This run uses the ASAP7 PDK with modified .lib files. The gates' delay, capacitance and power values were changed, so the results differ from those of the original ASAP7. The other PDK files (.lef, .gds, wire RC) are unchanged.

## config.mk

```make
export PLATFORM = asap7
export DESIGN_NAME = scan_chain_controller_flat
export DESIGN_NICKNAME = d
export VERILOG_FILES = /design/src/rtl/scan_chain_if.sv /design/src/rtl/scan_chain_controller.sv /design/src/flat_wrapper.sv
export SDC_FILE = /design/constraint.sdc
export NUM_CORES = 1
export LEC_CHECK = 0
export ABC_AREA = 1
export BUFFER_PORTS_ARGS = -buffer_cell BUFx2_ASAP7_75t_R
export CORE_UTILIZATION = 53
export CORNER = TC
export CTS_BUF_LIST = BUFx4_ASAP7_75t_R BUFx8_ASAP7_75t_R
export CTS_CLUSTER_SIZE = 20
export DETAILED_ROUTE_END_ITERATION = 8
export HOLD_SLACK_MARGIN = 12.0
export PLACE_DENSITY_LB_ADDON = 0.2
export SKIP_LAST_GASP = 1
export SYNTH_ARGS = -nofsm -noshare
export SYNTH_HDL_FRONTEND = slang
export SYNTH_SLANG_ARGS = --single-unit
export TC_NLDM_LIB_FILES = /design/modified/asap7sc7p5t_AO_RVT_TT_nldm_211120.lib /design/modified/asap7sc7p5t_INVBUF_RVT_TT_nldm_220122.lib /design/modified/asap7sc7p5t_OA_RVT_TT_nldm_211120.lib /design/modified/asap7sc7p5t_SIMPLE_RVT_TT_nldm_211120.lib /design/modified/asap7sc7p5t_SEQ_RVT_TT_nldm_220123.lib
```

## constraint.sdc

```tcl
# times in ps, capacitances in fF
create_clock -name clk -period 370 [get_ports clk]
set_input_delay 74 -clock clk [delete_from_list [all_inputs] [get_ports clk]]
set_output_delay 74 -clock clk [all_outputs]
set_load 1 [all_outputs]
```

## src/rtl/scan_chain_if.sv

```systemverilog
// Sequencer-side request/response bundle for scan_chain_controller.
// Compare signals (expected, mask, fail) exist only when SCAN_COMPARE_EN is defined.
interface scan_chain_if #(
  parameter int unsigned CHAIN_LEN = 2
) ();

  logic                 start;
  logic                 abort;
  logic [CHAIN_LEN-1:0] pattern;
  logic                 busy;
  logic                 done;
  logic [CHAIN_LEN-1:0] response;
`ifdef SCAN_COMPARE_EN
  logic [CHAIN_LEN-1:0] expected;
  logic [CHAIN_LEN-1:0] mask;
  logic                 fail;
`endif

`ifdef SCAN_COMPARE_EN
  modport master (
    output start, abort, pattern, expected, mask,
    input  busy, done, response, fail
  );

  modport slave (
    input  start, abort, pattern, expected, mask,
    output busy, done, response, fail
  );
`else
  modport master (
    output start, abort, pattern,
    input  busy, done, response
  );

  modport slave (
    input  start, abort, pattern,
    output busy, done, response
  );
`endif

endinterface

```

## src/rtl/scan_chain_controller.sv

```systemverilog
// Tester-side driver for one mux-D scan chain: load pattern, capture, unload response.
// SCAN_COMPARE_EN adds a masked compare of the unloaded response against an expected vector.
module scan_chain_controller #(
  parameter int unsigned CHAIN_LEN  = 2,
  parameter int unsigned CAP_CYCLES = 1
) (
  input  logic       clk,
  input  logic       rst,
  scan_chain_if.slave seq,
  input  logic       scan_out,
  output logic       scan_en,
  output logic       scan_in
);

  localparam int unsigned MAX_CYC = (CHAIN_LEN > CAP_CYCLES) ? CHAIN_LEN : CAP_CYCLES;
  localparam int unsigned CNT_W   = $clog2(MAX_CYC + 1);

  typedef enum logic [2:0] {
    IDLE,
    LOAD,
    CAPTURE,
    UNLOAD,
    DONE
  } state_t;

  state_t               state, state_nxt;
  logic [CNT_W-1:0]     cnt, cnt_nxt;
  logic [CNT_W-1:0]     unload_idx;
  logic [CHAIN_LEN-1:0] shreg, shreg_nxt;
  logic [CHAIN_LEN-1:0] response_q, response_nxt;
  logic                 scan_en_nxt, scan_in_nxt;
  logic                 busy_q, busy_nxt;
  logic                 done_q, done_nxt;
`ifdef SCAN_COMPARE_EN
  logic [CHAIN_LEN-1:0] expected_q, expected_nxt;
  logic [CHAIN_LEN-1:0] mask_q, mask_nxt;
  logic                 fail_q, fail_nxt;
`endif

  // State and datapath registers
  always_ff @(posedge clk or negedge rst) begin
    if (!rst) begin
      state      <= IDLE;
      cnt        <= '0;
      shreg      <= '0;
      response_q <= '0;
      scan_en    <= 1'b0;
      scan_in    <= 1'b0;
      busy_q     <= 1'b0;
      done_q     <= 1'b0;
`ifdef SCAN_COMPARE_EN
      expected_q <= '0;
      mask_q     <= '0;
      fail_q     <= 1'b0;
`endif
    end else begin
      state      <= state_nxt;
      cnt        <= cnt_nxt;
      shreg      <= shreg_nxt;
      response_q <= response_nxt;
      scan_en    <= scan_en_nxt;
      scan_in    <= scan_in_nxt;
      busy_q     <= busy_nxt;
      done_q     <= done_nxt;
`ifdef SCAN_COMPARE_EN
      expected_q <= expected_nxt;
      mask_q     <= mask_nxt;
      fail_q     <= fail_nxt;
`endif
    end
  end

  // Next state, counter reload on entry, and next values of registered outputs
  always_comb begin
    state_nxt    = state;
    cnt_nxt      = cnt;
    shreg_nxt    = shreg;
    response_nxt = response_q;
    unload_idx   = CNT_W'(CHAIN_LEN - 1) - cnt;
`ifdef SCAN_COMPARE_EN
    expected_nxt = expected_q;
    mask_nxt     = mask_q;
`endif

    case (state)
      IDLE: begin
        if (seq.start && !seq.abort) begin
          state_nxt = LOAD;
          cnt_nxt   = CNT_W'(CHAIN_LEN - 1);
          shreg_nxt = seq.pattern;
`ifdef SCAN_COMPARE_EN
          expected_nxt = seq.expected;
          mask_nxt     = seq.mask;
`endif
        end
      end
      LOAD: begin
        if (seq.abort) begin
          state_nxt = IDLE;
        end else if (cnt == '0) begin
          state_nxt = CAPTURE;
          cnt_nxt   = CNT_W'(CAP_CYCLES - 1);
        end else begin
          cnt_nxt   = cnt - CNT_W'(1);
          shreg_nxt = shreg >> 1;
        end
      end
      CAPTURE: begin
        if (seq.abort) begin
          state_nxt = IDLE;
        end else if (cnt == '0) begin
          state_nxt = UNLOAD;
          cnt_nxt   = CNT_W'(CHAIN_LEN - 1);
        end else begin
          cnt_nxt = cnt - CNT_W'(1);
        end
      end
      UNLOAD: begin
        if (seq.abort) begin
          state_nxt = IDLE;
        end else begin
          // Bit k of the response is the k-th bit seen on scan_out
          for (int unsigned k = 0; k < CHAIN_LEN; k++) begin
            if (unload_idx == CNT_W'(k)) response_nxt[k] = scan_out;
          end
          if (cnt == '0) state_nxt = DONE;
          else           cnt_nxt   = cnt - CNT_W'(1);
        end
      end
      DONE: begin
        state_nxt = IDLE;
      end
      default: begin
        state_nxt = IDLE;
      end
    endcase

    scan_en_nxt = (state_nxt == LOAD) || (state_nxt == UNLOAD);
    scan_in_nxt = (state_nxt == LOAD) && shreg_nxt[0];
    busy_nxt    = (state_nxt != IDLE);
    done_nxt    = (state_nxt == DONE);
`ifdef SCAN_COMPARE_EN
    fail_nxt = fail_q;
    if (state_nxt == DONE) fail_nxt = |((response_nxt ^ expected_q) & mask_q);
`endif
  end

  assign seq.busy     = busy_q;
  assign seq.done     = done_q;
  assign seq.response = response_q;
`ifdef SCAN_COMPARE_EN
  assign seq.fail     = fail_q;
`endif

endmodule
```

## src/flat_wrapper.sv

```systemverilog
// flat-port wrapper written by rule: the top's interface ports become plain ports
module scan_chain_controller_flat 
#(
  parameter int unsigned CHAIN_LEN  = 2,
  parameter int unsigned CAP_CYCLES = 1
)
  (clk, rst, scan_out, scan_en, scan_in, seq_start, seq_abort, seq_pattern, seq_busy, seq_done, seq_response);
  scan_chain_if #(.CHAIN_LEN(CHAIN_LEN)) seq_i ();
  input  logic clk;
  input  logic rst;
  input  logic scan_out;
  output logic scan_en;
  output logic scan_in;
  input wire logic [$bits(seq_i.start)-1:0] seq_start;
  input wire logic [$bits(seq_i.abort)-1:0] seq_abort;
  input wire logic [$bits(seq_i.pattern)-1:0] seq_pattern;
  output wire logic [$bits(seq_i.busy)-1:0] seq_busy;
  output wire logic [$bits(seq_i.done)-1:0] seq_done;
  output wire logic [$bits(seq_i.response)-1:0] seq_response;
  assign seq_i.start = seq_start;
  assign seq_i.abort = seq_abort;
  assign seq_i.pattern = seq_pattern;
  assign seq_busy = seq_i.busy;
  assign seq_done = seq_i.done;
  assign seq_response = seq_i.response;
  scan_chain_controller #(.CHAIN_LEN(CHAIN_LEN), .CAP_CYCLES(CAP_CYCLES)) u_core (.clk(clk), .rst(rst), .seq(seq_i), .scan_out(scan_out), .scan_en(scan_en), .scan_in(scan_in));
endmodule
```

## asap7_excerpts/config.mk

```make
# Excerpt of asap7/config.mk
# The design's config.mk overrides what is set with ?=.
export DONT_USE_CELLS          = *x1p*_ASAP7* *xp*_ASAP7*
export DONT_USE_CELLS          += SDF* ICG*
export PLACE_DENSITY ?= 0.60
export MIN_ROUTING_LAYER       ?= M2
export MIN_CLK_ROUTING_LAYER   ?= M4
export MAX_ROUTING_LAYER       ?= M7
```

## asap7_excerpts/tech.lef

```lef
# Excerpt of asap7/lef/asap7_tech_1x_201209.lef
LAYER M1
  TYPE ROUTING ;
  DIRECTION VERTICAL ;
  PITCH 0.036 ;
  WIDTH 0.018 ;
END M1
LAYER M2
  TYPE ROUTING ;
  DIRECTION HORIZONTAL ;
  WIDTH 0.018 ;
  PITCH 0.045 0.036 ;
END M2
LAYER M3
  TYPE ROUTING ;
  DIRECTION VERTICAL ;
  PITCH 0.036 ;
  WIDTH 0.018 ;
END M3
LAYER M4
  TYPE ROUTING ;
  DIRECTION HORIZONTAL ;
  PITCH 0.048 ;
  WIDTH 0.024 ;
END M4
LAYER M5
  TYPE ROUTING ;
  DIRECTION VERTICAL ;
  PITCH 0.048 ;
  WIDTH 0.024 ;
END M5
LAYER M6
  TYPE ROUTING ;
  DIRECTION HORIZONTAL ;
  PITCH 0.064 ;
  WIDTH 0.032 ;
END M6
LAYER M7
  TYPE ROUTING ;
  DIRECTION VERTICAL ;
  PITCH 0.064 ;
  WIDTH 0.032 ;
  TYPE ROUTING ;
  DIRECTION VERTICAL ;
END M7
# Excerpt of asap7/lef/asap7sc7p5t_28_R_1x_220121a.lef
SITE asap7sc7p5t
  CLASS CORE ;
  SIZE 0.054 BY 0.270 ;
END asap7sc7p5t
```

## asap7_excerpts/setRC.tcl

```tcl
# Excerpt of asap7/setRC.tcl
# kohm/um and fF/um, for estimates until the routed wires are extracted.
set_layer_rc -layer M2 -resistance 4.62311E-02 -capacitance 1.84542E-01
set_layer_rc -layer M3 -resistance 3.63251E-02 -capacitance 1.53955E-01
set_layer_rc -layer M4 -resistance 2.03083E-02 -capacitance 1.89434E-01
set_layer_rc -layer M5 -resistance 1.93005E-02 -capacitance 1.71593E-01
set_layer_rc -layer M6 -resistance 1.18619E-02 -capacitance 1.76146E-01
set_layer_rc -layer M7 -resistance 1.25311E-02 -capacitance 1.47030E-01
set_wire_rc -signal -resistance 3.23151E-02 -capacitance 1.73323E-01
set_wire_rc -clock -resistance 5.13971E-02 -capacitance 1.44549E-01
```

## asap7_excerpts/modified/cells.lib

```liberty
/* modified .lib: these are not the original PDK's values */
/* Excerpt of the modified library that the flow read. It holds, for a selection of cell families,
   the type with the most total area after synthesis of run 1. Some cells of the worst setup path
   after synthesis of run 1 are included. Some of that path's arcs have their delay table, with only
   the index points near the path's slews and loads. The other tables are samples, cut to their
   first index points. Units and nominal conditions, the same in each file, are given once.
   Everything else is left out. */
/* /design/modified/asap7sc7p5t_AO_RVT_TT_nldm_211120.lib (modified) */
library (asap7sc7p5t_AO_RVT_TT_nldm_211120) {
  delay_model : table_lookup;
  capacitive_load_unit (1,ff);
  leakage_power_unit : "1pW";
  time_unit : "1ps";
  voltage_unit : "1V";
  input_threshold_pct_fall : 50;
  input_threshold_pct_rise : 50;
  nom_voltage : 0.7;
  output_threshold_pct_fall : 50;
  output_threshold_pct_rise : 50;
  slew_lower_threshold_pct_fall : 10;
  slew_lower_threshold_pct_rise : 10;
  slew_upper_threshold_pct_fall : 90;
  slew_upper_threshold_pct_rise : 90;
  lu_table_template (delay_template_7x7_x1) {
    variable_1 : input_net_transition;
    variable_2 : total_output_net_capacitance;
  }
  cell (AOI21x1_ASAP7_75t_R) {
    area : 0.11664;
    leakage_power () {
      value : 133.307;
    }
    pin (Y) {
      direction : output;
      function : "(!A1 * !B) + (!A2 * !B)";
      max_capacitance : 23.04;
      timing () {
        related_pin : "A1";
        timing_sense : negative_unate;
        timing_type : combinational;
        cell_rise (delay_template_7x7_x1) {
          index_1 ("5, 10, 20");
          index_2 ("0.36, 0.72, 1.44");
          values ( \
            "5.01663, 5.95481, 7.75749", \
            "5.78237, 6.71165, 8.52512", \
            "6.9249, 8.04358, 10.0588" \
          );
        }
      }
    }
    pin (A1) {
      direction : input;
      capacitance : 1.17927;
    }
    pin (A2) {
      direction : input;
      capacitance : 1.02109;
    }
    pin (B) {
      direction : input;
      capacitance : 1.20243;
    }
  }
}
/* /design/modified/asap7sc7p5t_INVBUF_RVT_TT_nldm_220122.lib (modified) */
library (asap7sc7p5t_INVBUF_RVT_TT_nldm_211120) {
  lu_table_template (delay_template_7x7_x1) {
    variable_1 : input_net_transition;
    variable_2 : total_output_net_capacitance;
  }
  cell (BUFx6f_ASAP7_75t_R) {
    area : 0.1458;
    leakage_power () {
      value : 364.252;
    }
    pin (Y) {
      direction : output;
      function : "A";
      max_capacitance : 184.32;
      timing () {
        related_pin : "A";
        timing_sense : positive_unate;
        timing_type : combinational;
        cell_rise (delay_template_7x7_x1) {
          index_1 ("5, 10");
          index_2 ("2.88, 5.76");
          values ( \
            "12.9262, 15.0572", \
            "14.4495, 16.576" \
          );
        }
      }
    }
    pin (A) {
      direction : input;
      capacitance : 1.33519;
    }
  }
  cell (INVx1_ASAP7_75t_R) {
    area : 0.04374;
    leakage_power () {
      value : 47.5777;
    }
    pin (Y) {
      direction : output;
      function : "!A";
      max_capacitance : 46.08;
    }
    pin (A) {
      direction : input;
      capacitance : 0.638526;
    }
  }
  cell (INVx6_ASAP7_75t_R) {
    area : 0.11664;
    pin (Y) {
      direction : output;
      function : "!A";
      max_capacitance : 368.64;
      timing () {
        related_pin : "A";
        timing_sense : negative_unate;
        timing_type : combinational;
        cell_rise (delay_template_7x7_x1) {
          index_1 ("40, 80");
          index_2 ("5.76, 11.52");
          values ( \
            "14.3154, 19.5229", \
            "19.2965, 26.446" \
          );
        }
      }
    }
    pin (A) {
      direction : input;
      capacitance : 3.58691;
    }
  }
}
/* /design/modified/asap7sc7p5t_OA_RVT_TT_nldm_211120.lib (modified) */
library (asap7sc7p5t_OA_RVT_TT_nldm_211120) {
  lu_table_template (delay_template_7x7_x1) {
    variable_1 : input_net_transition;
    variable_2 : total_output_net_capacitance;
  }
  cell (OAI21x1_ASAP7_75t_R) {
    area : 0.11664;
    leakage_power () {
      value : 205.925;
    }
    pin (Y) {
      direction : output;
      function : "(!A1 * !A2) + (!B)";
      max_capacitance : 46.08;
      timing () {
        related_pin : "A1";
        timing_sense : negative_unate;
        timing_type : combinational;
        cell_rise (delay_template_7x7_x1) {
          index_1 ("5, 10, 20");
          index_2 ("0.72, 1.44");
          values ( \
            "6.30228, 8.04065", \
            "7.22765, 8.98347", \
            "9.14707, 10.994" \
          );
        }
      }
    }
    pin (A1) {
      direction : input;
      capacitance : 0.923292;
    }
    pin (A2) {
      direction : input;
      capacitance : 0.790573;
    }
    pin (B) {
      direction : input;
      capacitance : 1.03807;
    }
  }
}
/* /design/modified/asap7sc7p5t_SIMPLE_RVT_TT_nldm_211120.lib (modified) */
library (asap7sc7p5t_SIMPLE_RVT_TT_nldm_211120) {
  lu_table_template (delay_template_7x7_x1) {
    variable_1 : input_net_transition;
    variable_2 : total_output_net_capacitance;
  }
  power_lut_template (power_template_7x7_x1) {
    variable_1 : input_transition_time;
    variable_2 : total_output_net_capacitance;
  }
  cell (AND2x4_ASAP7_75t_R) {
    area : 0.1458;
    leakage_power () {
      value : 323.539;
    }
    pin (Y) {
      direction : output;
      function : "(A * B)";
      max_capacitance : 184.32;
      timing () {
        related_pin : "A";
        timing_sense : positive_unate;
        timing_type : combinational;
        cell_rise (delay_template_7x7_x1) {
          index_1 ("5, 10");
          index_2 ("2.88, 5.76, 11.52");
          values ( \
            "14.4865, 17.2172, 21.9871", \
            "15.407, 18.1432, 22.913" \
          );
        }
      }
    }
    pin (A) {
      direction : input;
      capacitance : 0.73643;
    }
    pin (B) {
      direction : input;
      capacitance : 0.71022;
    }
  }
  cell (NAND2x2_ASAP7_75t_R) {
    area : 0.1458;
    leakage_power () {
      value : 169.698;
    }
    pin (Y) {
      direction : output;
      function : "(!A) + (!B)";
      max_capacitance : 92.16;
      timing () {
        related_pin : "A";
        timing_sense : negative_unate;
        timing_type : combinational;
        cell_rise (delay_template_7x7_x1) {
          index_1 ("5, 10");
          index_2 ("1.44, 2.88, 5.76");
          values ( \
            "8.34948, 10.8087, 15.4382", \
            "9.72122, 12.1469, 16.9209" \
          );
        }
      }
      internal_power () {
        related_pin : "B";
        rise_power (power_template_7x7_x1) {
          index_1 ("5, 10, 20");
          index_2 ("1.44, 2.88, 5.76");
          values ( \
            "0.413002, 0.428847, 0.445501", \
            "0.396566, 0.411256, 0.423768", \
            "0.379471, 0.389744, 0.403314" \
          );
        }
      }
    }
    pin (A) {
      direction : input;
      capacitance : 1.5953;
    }
    pin (B) {
      direction : input;
      capacitance : 1.6928;
    }
  }
  cell (NOR2x1_ASAP7_75t_R) {
    area : 0.08748;
    leakage_power () {
      value : 71.3946;
    }
    pin (Y) {
      direction : output;
      function : "(!A * !B)";
      max_capacitance : 46.08;
      timing () {
        related_pin : "A";
        timing_sense : negative_unate;
        timing_type : combinational;
        cell_rise (delay_template_7x7_x1) {
          index_1 ("5, 10, 20");
          index_2 ("0.72, 1.44, 2.88");
          values ( \
            "5.31779, 6.92535, 10.0923", \
            "6.17932, 7.79957, 10.9829", \
            "7.54718, 9.3501, 12.5506" \
          );
        }
      }
      internal_power () {
        related_pin : "B";
        rise_power (power_template_7x7_x1) {
          index_1 ("5, 10");
          index_2 ("0.72, 1.44");
          values ( \
            "0.157376, 0.16046", \
            "0.152386, 0.157132" \
          );
        }
      }
    }
    pin (A) {
      direction : input;
      capacitance : 0.811102;
    }
    pin (B) {
      direction : input;
      capacitance : 0.823916;
    }
  }
  cell (TIEHIx1_ASAP7_75t_R) {
    area : 0.04374;
    leakage_power () {
      value : 1.34155;
    }
    pin (H) {
      direction : output;
      function : "1";
    }
  }
}
/* /design/modified/asap7sc7p5t_SEQ_RVT_TT_nldm_220123.lib (modified) */
library (asap7sc7p5t_SEQ_RVT_TT_nldm_220123) {
  lu_table_template (delay_template_7x7) {
    variable_1 : input_net_transition;
    variable_2 : total_output_net_capacitance;
  }
  power_lut_template (passive_power_template_7x1) {
    variable_1 : input_transition_time;
  }
  cell (DFFASRHQNx1_ASAP7_75t_R) {
    area : 0.37908;
    leakage_power () {
      value : 363.579;
    }
    pin (QN) {
      direction : output;
      function : "IQN";
      max_capacitance : 46.08;
      timing () {
        related_pin : "CLK";
        timing_sense : non_unate;
        timing_type : rising_edge;
        cell_fall (delay_template_7x7) {
          index_1 ("5, 10, 20");
          index_2 ("2.88, 5.76");
          values ( \
            "63.8553, 76.613", \
            "65.4981, 78.2558", \
            "68.6909, 81.4508" \
          );
        }
      }
    }
    pin (CLK) {
      direction : input;
      capacitance : 0.347174;
      internal_power () {
        when : "(!D * !RESETN * !SETN * !QN)";
        rise_power (passive_power_template_7x1) {
          index_1 ("5, 10, 20");
          values ( \
            "0.250993, 0.248262, 0.243674" \
          );
        }
      }
    }
    pin (D) {
      direction : input;
      capacitance : 0.421259;
    }
    pin (RESETN) {
      direction : input;
      capacitance : 0.554842;
    }
    pin (SETN) {
      direction : input;
      capacitance : 0.809588;
    }
    ff (IQN,IQNN) {
      clear : "!SETN";
      clocked_on : "CLK";
      next_state : "!D";
      preset : "!RESETN";
    }
  }
}
```

Results with the modified .lib:
Use of the excerpt's cells after synthesis of run 1:

Cells by type
* DFFASRHQNx1: number 10, area 3.791 um^2
* NOR2x1: number 17, area 1.487 um^2
* NAND2x2: number 4, area 0.583 um^2
* OAI21x1: number 5, area 0.583 um^2
* AOI21x1: number 4, area 0.467 um^2
* INVx1: number 10, area 0.437 um^2
* BUFx6f: number 2, area 0.292 um^2
* AND2x4: number 1, area 0.146 um^2
* INVx6: number 1, area 0.117 um^2
* TIEHIx1: number 1, area 0.044 um^2
* other types (11): number 32, area 3.922 um^2
* total: number 87, area 11.868 um^2

Worst setup path after synthesis of run 1, arc by arc:

OpenSTA, ideal clock, no wires.

* path type: flip-flop to output port
* launch clock arrival: 0.0 ps

Arcs
* DFFASRHQNx1: timing arc CLK->QN, edge in and out rise->fall, input slew 0.0 ps, fanout 2, load capacitance 4.62 fF, arc delay 69.9 ps, output arrival 69.9 ps
* INVx6: timing arc A->Y, edge in and out fall->rise, input slew 46.8 ps, fanout 8, load capacitance 10.32 fF, arc delay 19.5 ps, output arrival 89.5 ps

* arrival time: 89.5 ps
* data required time: 296.0 ps
* setup slack: 206.5 ps

Results with the modified .lib:
==> metrics.md, run 1 <==
| Metric | Value |
|---|---|
| Crit Path Class | flip-flop to primary output |
| Dpl cells | 140 |
| Max stage delay on crit path | 90 ps |
| Slew @ Worst Pin | 90.98 ps |
| GRT Resource Usage Total | 5.325% |
| Required @ worst endpoint | 296 ps |
| Leakage power | 9.259 nW |
| Cts hold-fix bufs | 0 |
| Worst skew pair latency | 41 ps |
| Cell taking the most area after synthesis | DFFASRHQNx1 |
| F_max | 4173 MHz |
| Nets@finish | 118 |
| Synth Warn # | 1 |
| Share of cells above drive strength 1 | 34.55% |
| Slowest stage cell, crit path | DFFASRHQNx1 |
| Gpl congestion | 0.5050 |
| Power Dens Cells | 9425 nW/um^2 |
| Sink Count | 10 |
| Detailed placer's ending HPWL | 148.8 um |
| Die area | 45.32 sq um |
| Postcts setup bufs | 0 |
| Syn Inst Count | 87 |
| Vias in the first global route | 733 |
| Psw | 0.00006093 W |
| Clock power frac | 16.4% |
| TNS Setup | 0 ps |
| Worst path cell trace | INVx1 -> BUFx2 |
| Drt pass-1 iters | 2 |
| Final worst path period share | 64.76% |
| Root Buffer | BUFx4 |
| Die X | 6.732 um |
| Endpoints failing setup | 0 |
| Share of the synthesized area in the top cell type | 31.94% |
| Area grow syn2layout | 19.53% |
| RSZ-0062 raised after global routing | no |
| Max VDD drop | 0.003210 V |
| Max Clock Skew | 1.131 ps |
| Clk buf depth | 2 |
| Core Area | 21.56 sq um |
| Fin Hold WS | 28.11 ps |
| Post-route ant nets | 0 |
| Switching share of power | 45.57% |
| Syn Area/Cell | 0.1364 sq um |
| M2 usage in global routing | 10.61% |
| Number of diodes | 0 |
| First-pass GRT wire length | 296 um |
| Fin crit period | 239.6 ps |
| Vias per cell | 5.090 |
| Initial DRC count | 28 |
| Via count | 733 |
| Logic pwr share | 48.3% |
| Cell Rows | 17 |
| Register area share after synthesis | 31.94% |
| M3 Use GR | 11.28% |
| Synth cell types | 21 |
| Post_cts resized | 0 |
| Worst-path fanout max | 7 |
| Initial core utilization | 55.04% |
| Finished Layout Cells | 144 |
| Cell internal pwr | 0.00007277 W |
| Min-delay worst type | input port to async pin |
| WP data arrival | 166 ps |
| Final Hold Fails | 0 |
| Slew HR | 71.57% |
| H-tree levels | 1 |
| Register bit total from synthesis | 10 |
| Top-Level Pins | 13 |
| WL/cell | 1.194 um |
| Startpoint class of the critical path | flip-flop |
| Clock slew at reported path FFs | 12 ps |
| Seq pwr share | 35.3% |
| Die Height | 6.732 um |
| M4 Usage GRT | 2.138% |
| TritonCTS Buffers | 3 |
| Max cap viols | 0 |
| PortBufs | 12 |
| Worst path bufs/invs | 2 |
| Outcome | complete, no violations |
| Largest delay share family, worst path | flip-flops |
| CTS tree | done |
| DRC | 0 |
| Max-slew violations | 0 |
| GRT overflow | 0 |
| Critical Path End Type | primary output |
| Largest net degree at the start of global routing | 11 |
| Final WL | 172 um |
| Top cells by area, synth | DFFASRHQNx1 (32%), NOR2x1 (13%), NOR2x2 (12%), NAND2x2 (4.9%), OAI21x1 (4.9%) |
| Global route hottest layer | M3 |
| Mapped cell area | 11.87 sq um |
## power by group through the flow
stage               Sequential [W]  Clock [W]  Combinational, W
finish                   0.0000473  0.0000219         0.0000646
global route             0.0000478  0.0000231         0.0000687
CTS                      0.0000473  0.0000219         0.0000653
detailed placement       0.0000478          0         0.0000650
global placement         0.0000476          0         0.0000647
floorplan                0.0000441          0         0.0000597
## synth_stat cells
master,count
NOR2x1,17
DFFASRHQNx1,10
INVx1,10
NOR2x2,10
OAI21x1,5
AO21x1,4
AOI21x1,4
INVx2,4
NAND2x1,4
NAND2x2,4
NOR3x1,3
BUFx6f,2
NAND3x1,2
AND2x4,1
AND3x1,1
AO21x2,1
AOI22x1,1
INVx6,1
NOR3x2,1
OA21x2,1
TIEHIx1,1
## through the flow
stage	area, sq um	total power (W)	setup WS, ps	util, %
2_1_floorplan	12.26	0.0001038	206.5	-
3_3_place_gp	13.84	0.0001123	176.6	64.17
3_5_place_dp	13.84	0.0001128	175.1	64.17
4_1_cts	14.19	0.0001345	130.6	65.79
5_1_grt	14.19	0.0001396	126.0	65.79
6_report	14.19	0.0001337	130.4	65.79
## area by class of cell
class                   instances  area [sq um]
flip-flops and latches         10         3.791
well taps                      34        0.9914
multi-input cells              59         6.955
tie cells                      10        0.4374
fillers                       125         7.377
clock inverters                 1       0.04374
inverters                      15        0.7873
repair buffers                 12        0.8748
clock buffers                   3        0.3062
## flip-flops by register name, indices dropped and copies added (netlist names)
name and cells:
u_core.seq.response 2, u_core.state 3, u_core.scan_in 1, u_core.seq.busy 1
u_core.shreg 1, u_core.cnt 2
## per-layer routing
layer	routed length [um]	part of all wire, %
M2	60	35
M3	91	53
M4	13	7.6
M5	6	3.5
M6	0	0
M7	0	0
## placed cells by master (no fill, tap or decap), types with 2 or more instances in the layout
cell type,instances
NOR2x1,17
BUFx2,12
INVx1,11
NOR2x2,10
DFFASRHQNx1,10
TIEHIx1,10
OAI21x1,5
NAND2x2,4
INVx2,4
AO21x1,4
NAND2x1,4
AOI21x1,4
NOR3x1,3
BUFx4,3
NAND3x1,2
## logic make-up after synthesis
group / Yosys count / synth area share [%]
AO/OA/AOI/OAI: 16 / 14.74
other: 1 / 0.3686
AND/OR/NAND/NOR: 43 / 43.86
buffers and inverters: 17 / 9.091
flip-flops: 10 / 31.94
## worst reg2reg max path, stage delays in order (launching register included)
cell and delay (ps):
DFFASRHQNx1 90, NAND2x2 30, NOR2x1 10, NOR2x1 7, OAI21x1 12, NAND2x2 9
## final timing paths
| kind | from | slack (ps) | endpoint | depth (start not counted) |
|---|---|---|---|---|
| setup / recovery | u_core.state[0] | 130 | scan_en | 2 |
| hold / removal | rst | 28 | u_core.seq.response[0] | 1 |
| hold reg to reg | u_core.seq.response[0] | 56 | u_core.seq.response[0] | 3 |
| min in group clk | scan_out | 46 | u_core.seq.response[1] | 3 |
| setup reg to reg | u_core.state[0] | 197 | u_core.seq.busy | 5 |
| max in group asynchronous | rst | 330 | u_core.state[2] | 1 |
(Power assumes the default switching activity.)
==> inputs of run 2 (changes only) <==
Settings changed: ABC_AREA 1 to 0, CORE_AREA set to 1 1 5.1 5.3, CORE_UTILIZATION 53 to unset, DIE_AREA set to 0 0 6.1 6.3.
Clock period 370 ps to 240 ps, I/O delays scaled along.
Results with the modified .lib:
==> metrics.md, run 2 <==
| Metric | Value |
|---|---|
| R2R depth | 4 (was 5) |
| Required @ worst endpoint | 192 ps (was 296 ps) |
| Slew @ Worst Pin | 82.53 ps (was 90.98 ps) |
| Clock slew at reported path FFs | 12 ps (about the same) |
| Most flops, register | u_core.state (unchanged) |
| Reg2Reg Setup Slack | 52 ps (was 197 ps) |
| Most frequent cells after synthesis | DFFASRHQNx1 (10), INVx1 (10) (was NOR2x1 (17), DFFASRHQNx1 (10), INVx1 (10), NOR2x2 (10), OAI21x1 (5)) |
| Synth Warn # | 1 (unchanged) |
| Most frequent cells in the layout | BUFx2 (13), INVx1 (11), DFFASRHQNx1 (10), TIEHIx1 (10) (was NOR2x1 (17), BUFx2 (12), INVx1 (11)) |
| Top FF cell, synth | DFFASRHQNx1 (unchanged) |
| Worst path cell trace | INVx1 -> BUFx2 (unchanged) |
| Die X | 6.100 um (was 6.732 um) |
| Initial core utilization | 51.02% (was 55.04%) |
| Die area | 38.43 sq um (was 45.32 sq um) |
| Initial DRC count | 10 (was 28) |
| Final WL | 150 um (was 172 um) |
| Area grow syn2layout | 28.92% (was 19.53%) |
| Finished Layout Cells | 114 (was 144) |
| Final Hold Fails | 0 (unchanged) |
| Via count | 643 (was 733) |
| Cell taking the most area after synthesis | DFFASRHQNx1 (unchanged) |
| F_max | 4776 MHz |
| H-tree levels | 1 (unchanged) |
| Vias in the first global route | 606 (was 733) |
| PortBufs | 12 (unchanged) |
| Vias per cell | 5.640 (was 5.090) |
| Number of diodes | 0 (unchanged) |
| Most common cell after layout, fill and taps aside | BUFx2 (was NOR2x1) |
| WL/cell | 1.316 um (was 1.194 um) |
| TritonCTS Buffers | 3 (unchanged) |
| Die Height | 6.300 um (was 6.732 um) |
| RSZ-0062 raised after global routing | no (unchanged) |
| R2R Path End | u_core.cnt[0] (was u_core.seq.busy) |
| M3 WL post-DR | 74 um (was 91 um) |
| DRT M2 WL | 53 um (was 60 um) |
| Synth cell types | 24 (was 21) |
| Fin crit period | 209.4 ps |
| Clk buf depth | 2 (unchanged) |
| Cell Rows | 15 (was 17) |
| Power Dens Cells | 14800 nW/um^2 (was 9425 nW/um^2) |
| Max reg flops | 3 (unchanged) |
| Register bit total from synthesis | 10 (unchanged) |
| Slew HR | 74.21% (was 71.57%) |
| Slowest stage cell, crit path | DFFASRHQNx1 (unchanged) |
| GRT overflow | 0 (unchanged) |
| M4 Wirelength | 10 um (was 13 um) |
| Syn Area/Cell | 0.1395 sq um (was 0.1364 sq um) |
| Post-route ant nets | 0 (unchanged) |
| Sink Count | 10 (unchanged) |
| Critical Path End Type | primary output (unchanged) |
| Min-delay worst type | input port to async pin (unchanged) |
| Drt pass-1 iters | 2 (unchanged) |
| Mapped cell area | 8.369 sq um (was 11.87 sq um) |
| Leakage power | 7.939 nW (was 9.259 nW) |
| Worst skew pair latency | 41 ps (about the same) |
| Post_cts resized | 0 (unchanged) |
| Root Buffer | BUFx4 (unchanged) |
| Syn Inst Count | 60 (was 87) |
| Total power | 0.0001596 W (was 0.0001337 W) |
| R2R Path Start | u_core.state[1] (was u_core.state[0]) |
| Worst-path fanout max | 7 (unchanged) |
| Top-Level Pins | 13 (unchanged) |
| Share of the synthesized area in the top cell type | 45.30% (was 31.94%) |
| Max-slew violations | 0 (unchanged) |
| Max cap viols | 0 (unchanged) |
| Detailed placer's ending HPWL | 110.8 um (was 148.8 um) |
| Dpl cells | 109 (was 140) |
| Max stage delay on crit path | 72 ps (was 90 ps) |
| Gpl congestion | 0.4792 (was 0.5050) |
| Share of cells above drive strength 1 | 33.33% (was 34.55%) |
| Final worst path period share | 87.25% |
| Register area share after synthesis | 45.30% (was 31.94%) |
| Top cells by area, synth | DFFASRHQNx1 (45%), AO221x1 (5.2%), INVx1 (5.2%), AND5x1 (4.2%), AND2x2 (3.1%) (was DFFASRHQNx1 (32%), NOR2x1 (13%), NOR2x2 (12%), NAND2x2 (4.9%), OAI21x1 (4.9%)) |
| GRT Resource Usage Total | 5.074% (was 5.325%) |
| CTS tree | done (unchanged) |
| Core Area | 16.40 sq um (was 21.56 sq um) |
| Worst path bufs/invs | 2 (unchanged) |
| Startpoint class of the critical path | flip-flop (unchanged) |
| Endpoints failing setup | 0 (unchanged) |
| Outcome | complete, no violations (unchanged) |
| Nets@finish | 92 (was 118) |
| Crit path from | u_core.state[0] (unchanged) |
| Largest delay share family, worst path | flip-flops (unchanged) |
| WP data arrival | 161 ps (was 166 ps) |
| Largest net degree at the start of global routing | 13 (was 11) |
| Max VDD drop | 0.004280 V (was 0.003210 V) |
| First-pass GRT wire length | 240 um (was 296 um) |
| Max Clock Skew | 1.189 ps (was 1.131 ps) |
| Crit Path Class | flip-flop to primary output (unchanged) |
| TNS Setup | 0 ps (unchanged) |
| Fin Hold WS | 16.72 ps (was 28.11 ps) |
| DRC | 0 (unchanged) |
| Post-synth ARST share | 100.0% (unchanged) |
run 2: cell count changes after synthesis, sizes merged, moves of 3 or more:
cell	change
AND5	+3
AO221	+3
AOI21	-4
INV	-3
NAND2	-5
NOR2	-24
NOR3	-4
OAI21	-3
run 2: worst max path at each step:
stage,to,cells past startpoint
3_5_place_dp,u_core.cnt[0],4
3_3_place_gp,u_core.cnt[0],4
4_1_cts,scan_en,2
2_1_floorplan,u_core.seq.response[1],4
6_report,scan_en,2
5_1_grt,scan_en,2
run 2: stage by stage:
| stage | worst slack (ps) | utilization [%] | area, sq um |
|---|---|---|---|
| finish | 30.60 | 65.78 | 10.79 |
| global route | 27.13 | 65.78 | 10.79 |
| CTS | 32.26 | 65.78 | 10.79 |
| detailed placement | 56.96 | 63.20 | 10.37 |
| global placement | 61.47 | 63.20 | 10.37 |
| floorplan | 72.58 | - | 8.763 |
run 2: what timing repair did:
item / 4_1_cts / 5_1_grt
endpoints found under the hold margin: 10 / 0
setup buffers: 0 / 0
hold buffers: 1 / 0
setup endpoints to repair: 0 / 0
run 2: kinds of logic after synthesis:
family / synth area share (%)
simple gates: 24.74
buf+inv: 8.711
compound gates: 18.82
other cells: 0.5226
flops: 45.30
xor+xnor: 1.916
run 2: power breakdown:
group	total, W	internal, W	switching [W]	leakage, nW
clock	0.0000335	0.0000188	0.0000148	0.343
sequential	0.0000678	0.0000540	0.0000138	2.05
combinational	0.0000583	0.0000323	0.0000261	5.55
total	0.000160	0.000105	0.0000546	7.94
run 2: per-layer routing:
| metal | GRT usage (%) | vias up | share of wire, % |
|---|---|---|---|
| M1 | - | 247 | - |
| M2 | 9.573 | 345 | 35 |
| M3 | 9.927 | 40 | 49 |
| M4 | 1.606 | 11 | 6.7 |
| M5 | 3.808 | 0 | 6.7 |
| M6 | 0 | 0 | 0 |
| M7 | 0 | - | 0 |
run 2: area by class of cell:
| class | count | area (sq um) |
|---|---|---|
| tie cells | 10 | 0.4374 |
| multi-input cells | 35 | 3.805 |
| repair buffers | 13 | 0.9477 |
| fillers | 98 | 5.613 |
| inverters | 12 | 0.5832 |
| well taps | 30 | 0.8748 |
| clock inverters | 1 | 0.04374 |
| clock buffers | 3 | 0.3062 |
| flip-flops and latches | 10 | 3.791 |
==> inputs of run 3 (changes only) <==
Settings changed: MAX_ROUTING_LAYER set to M5.
Results with the modified .lib:
==> metrics.md, run 3 (synthesized netlist as in run 2, its figures left out) <==
| Metric | Value |
|---|---|
| H-tree levels | 1 (unchanged) |
| RSZ-0062 raised after global routing | no (unchanged) |
| Root Buffer | BUFx4 (unchanged) |
| Worst path cell trace | INVx1 -> BUFx2 (unchanged) |
| Slew HR | 74.61% (was 74.21%) |
| Min-delay worst type | input port to async pin (unchanged) |
| Most flops, register | u_core.state (unchanged) |
| Most frequent cells in the layout | BUFx2 (13), INVx1 (11), DFFASRHQNx1 (10), TIEHIx1 (10) (unchanged) |
| Most common cell after layout, fill and taps aside | BUFx2 (unchanged) |
| WP data arrival | 160 ps (was 161 ps) |
| Number of diodes | 0 (unchanged) |
| Postcts setup bufs | 0 (unchanged) |
| Crit Path Class | flip-flop to primary output (unchanged) |
| DRC | 0 (unchanged) |
| Reg2Reg Setup Slack | 53 ps (was 52 ps) |
| Critical Path End Type | primary output (unchanged) |
| Worst skew pair latency | 41 ps (about the same) |
| Max VDD drop | 0.004269 V (was 0.004280 V) |
| Cell Rows | 15 (unchanged) |
| M3 WL post-DR | 74 um (unchanged) |
| Outcome | complete, no violations (unchanged) |
| Max stage delay on crit path | 72 ps (about the same) |
| Clock slew at reported path FFs | 12 ps (about the same) |
| Die Height | 6.300 um (unchanged) |
| R2R depth | 4 (unchanged) |
| Gpl congestion | 0.5274 (was 0.4792) |
| Via count | 633 (was 643) |
| DRT M2 WL | 53 um (unchanged) |
| PortBufs | 12 (unchanged) |
| Core Util, Final | 65.78% (unchanged) |
| Post-route ant nets | 0 (unchanged) |
| Startpoint class of the critical path | flip-flop (unchanged) |
| Fin crit period | 208.4 ps (was 209.4 ps) |
| Initial core utilization | 51.02% (unchanged) |
| R2R Path Start | u_core.state[1] (unchanged) |
| Sink Count | 10 (unchanged) |
| Post_cts resized | 0 (unchanged) |
| Final worst path period share | 86.83% (was 87.25%) |
| Endpoints failing setup | 0 (unchanged) |
| Top-Level Pins | 13 (unchanged) |
| Slew @ Worst Pin | 81.24 ps (was 82.53 ps) |
| Largest net degree at the start of global routing | 13 (unchanged) |
| Slowest stage cell, crit path | DFFASRHQNx1 (unchanged) |
| Nets@finish | 92 (unchanged) |
| Core Area | 16.40 sq um (unchanged) |
| Vias per cell | 5.553 (was 5.640) |
| Die X | 6.100 um (unchanged) |
| Cts hold-fix bufs | 1 (unchanged) |
| Final WL | 146 um (was 150 um) |
| Max-slew violations | 0 (unchanged) |
| First-pass GRT wire length | 243 um (was 240 um) |
| Final Hold Fails | 0 (unchanged) |
| Required @ worst endpoint | 192 ps (about the same) |
| Worst-path fanout max | 7 (unchanged) |
| Max cap viols | 0 (unchanged) |
| Crit path from | u_core.state[0] (unchanged) |
| Largest delay share family, worst path | flip-flops (unchanged) |
| Drt pass-1 iters | 2 (unchanged) |
| Detailed placer's ending HPWL | 110.4 um (was 110.8 um) |
| WL/cell | 1.281 um (was 1.316 um) |
| Die area | 38.43 sq um (unchanged) |
| Max reg flops | 3 (unchanged) |
| Power Dens Cells | 14750 nW/um^2 (was 14800 nW/um^2) |
| Area grow syn2layout | 28.92% (unchanged) |
| Worst path bufs/invs | 2 (unchanged) |
| GRT overflow | 0 (unchanged) |
| Initial DRC count | 11 (was 10) |
| TNS Setup | 0 ps (unchanged) |
| R2R Path End | u_core.cnt[0] (unchanged) |
| M4 Wirelength | 9 um (was 10 um) |
| Max Clock Skew | 1.310 ps (was 1.189 ps) |
| Clk buf depth | 2 (unchanged) |
| F_max | 4799 MHz (was 4776 MHz) |
| GRT Resource Usage Total | 6.581% (was 5.074%) |
| CTS tree | done (unchanged) |
| TritonCTS Buffers | 3 (unchanged) |
| Leakage power | 7.939 nW (unchanged) |
| Vias in the first global route | 595 (was 606) |
| Share of cells above drive strength 1 | 33.33% (unchanged) |
## run 3: cell counts in the layout (fill, tap and decap cells not counted)
Identical to the previous run, type by type.
## run 3: area by class of cell
type / count / area (sq um)
multi-input combinational: 35 / 3.805
clock inverter: 1 / 0.04374
tap: 30 / 0.8748
tie: 10 / 0.4374
fill: 103 / 5.613
sequential: 10 / 3.791
timing repair buffer: 13 / 0.9477
clock buffer: 3 / 0.3062
inverter: 12 / 0.5832
## run 3: worst max path at each step
stage / end / slack, ps / cells past startpoint
after floorplan: u_core.seq.response[1] / 73 / 4
after global placement: u_core.cnt[0] / 61 / 4
after detailed placement: u_core.cnt[0] / 58 / 4
after CTS: scan_en / 32 / 2
after global routing: scan_en / 27 / 2
final: scan_en / 32 / 2
## run 3: worst register-to-register path: cells and delay by family (launching register included)
kind | cells | stage delay, ps
DFF | 1 | 86
AOI/OAI and AO/OA | 2 | 31
and+or+nand+nor | 1 | 30
buffers and inverters | 1 | 25
## run 3: report_power, final
group / switching, W / internal (W)
Combinational: 0.0000258 / 0.0000323
Sequential: 0.0000137 / 0.0000540
Clock: 0.0000146 / 0.0000188
## run 3: layer usage
| layer | share of wire [%] | GRT usage [%] |
|---|---|---|
| M2 | 36 | 9.886 |
| M3 | 51 | 10.01 |
| M4 | 6.2 | 1.376 |
| M5 | 6.2 | 3.482 |
| M6 | 0 | - |
| M7 | 0 | - |
## run 3: stage by stage
stage          total power (W)  worst slack (ps)  std cells  hold WS [ps]  cell area [sq um]
2_1_floorplan        0.0001136             72.58         69         27.90              8.763
3_3_place_gp         0.0001258             61.45        109         46.75              10.37
3_5_place_dp         0.0001263             57.67        109         46.98              10.37
4_1_cts              0.0001594             32.21        114         16.94              10.79
5_1_grt              0.0001649             27.14        114         18.68              10.79
6_report             0.0001592             31.61        114         16.55              10.79
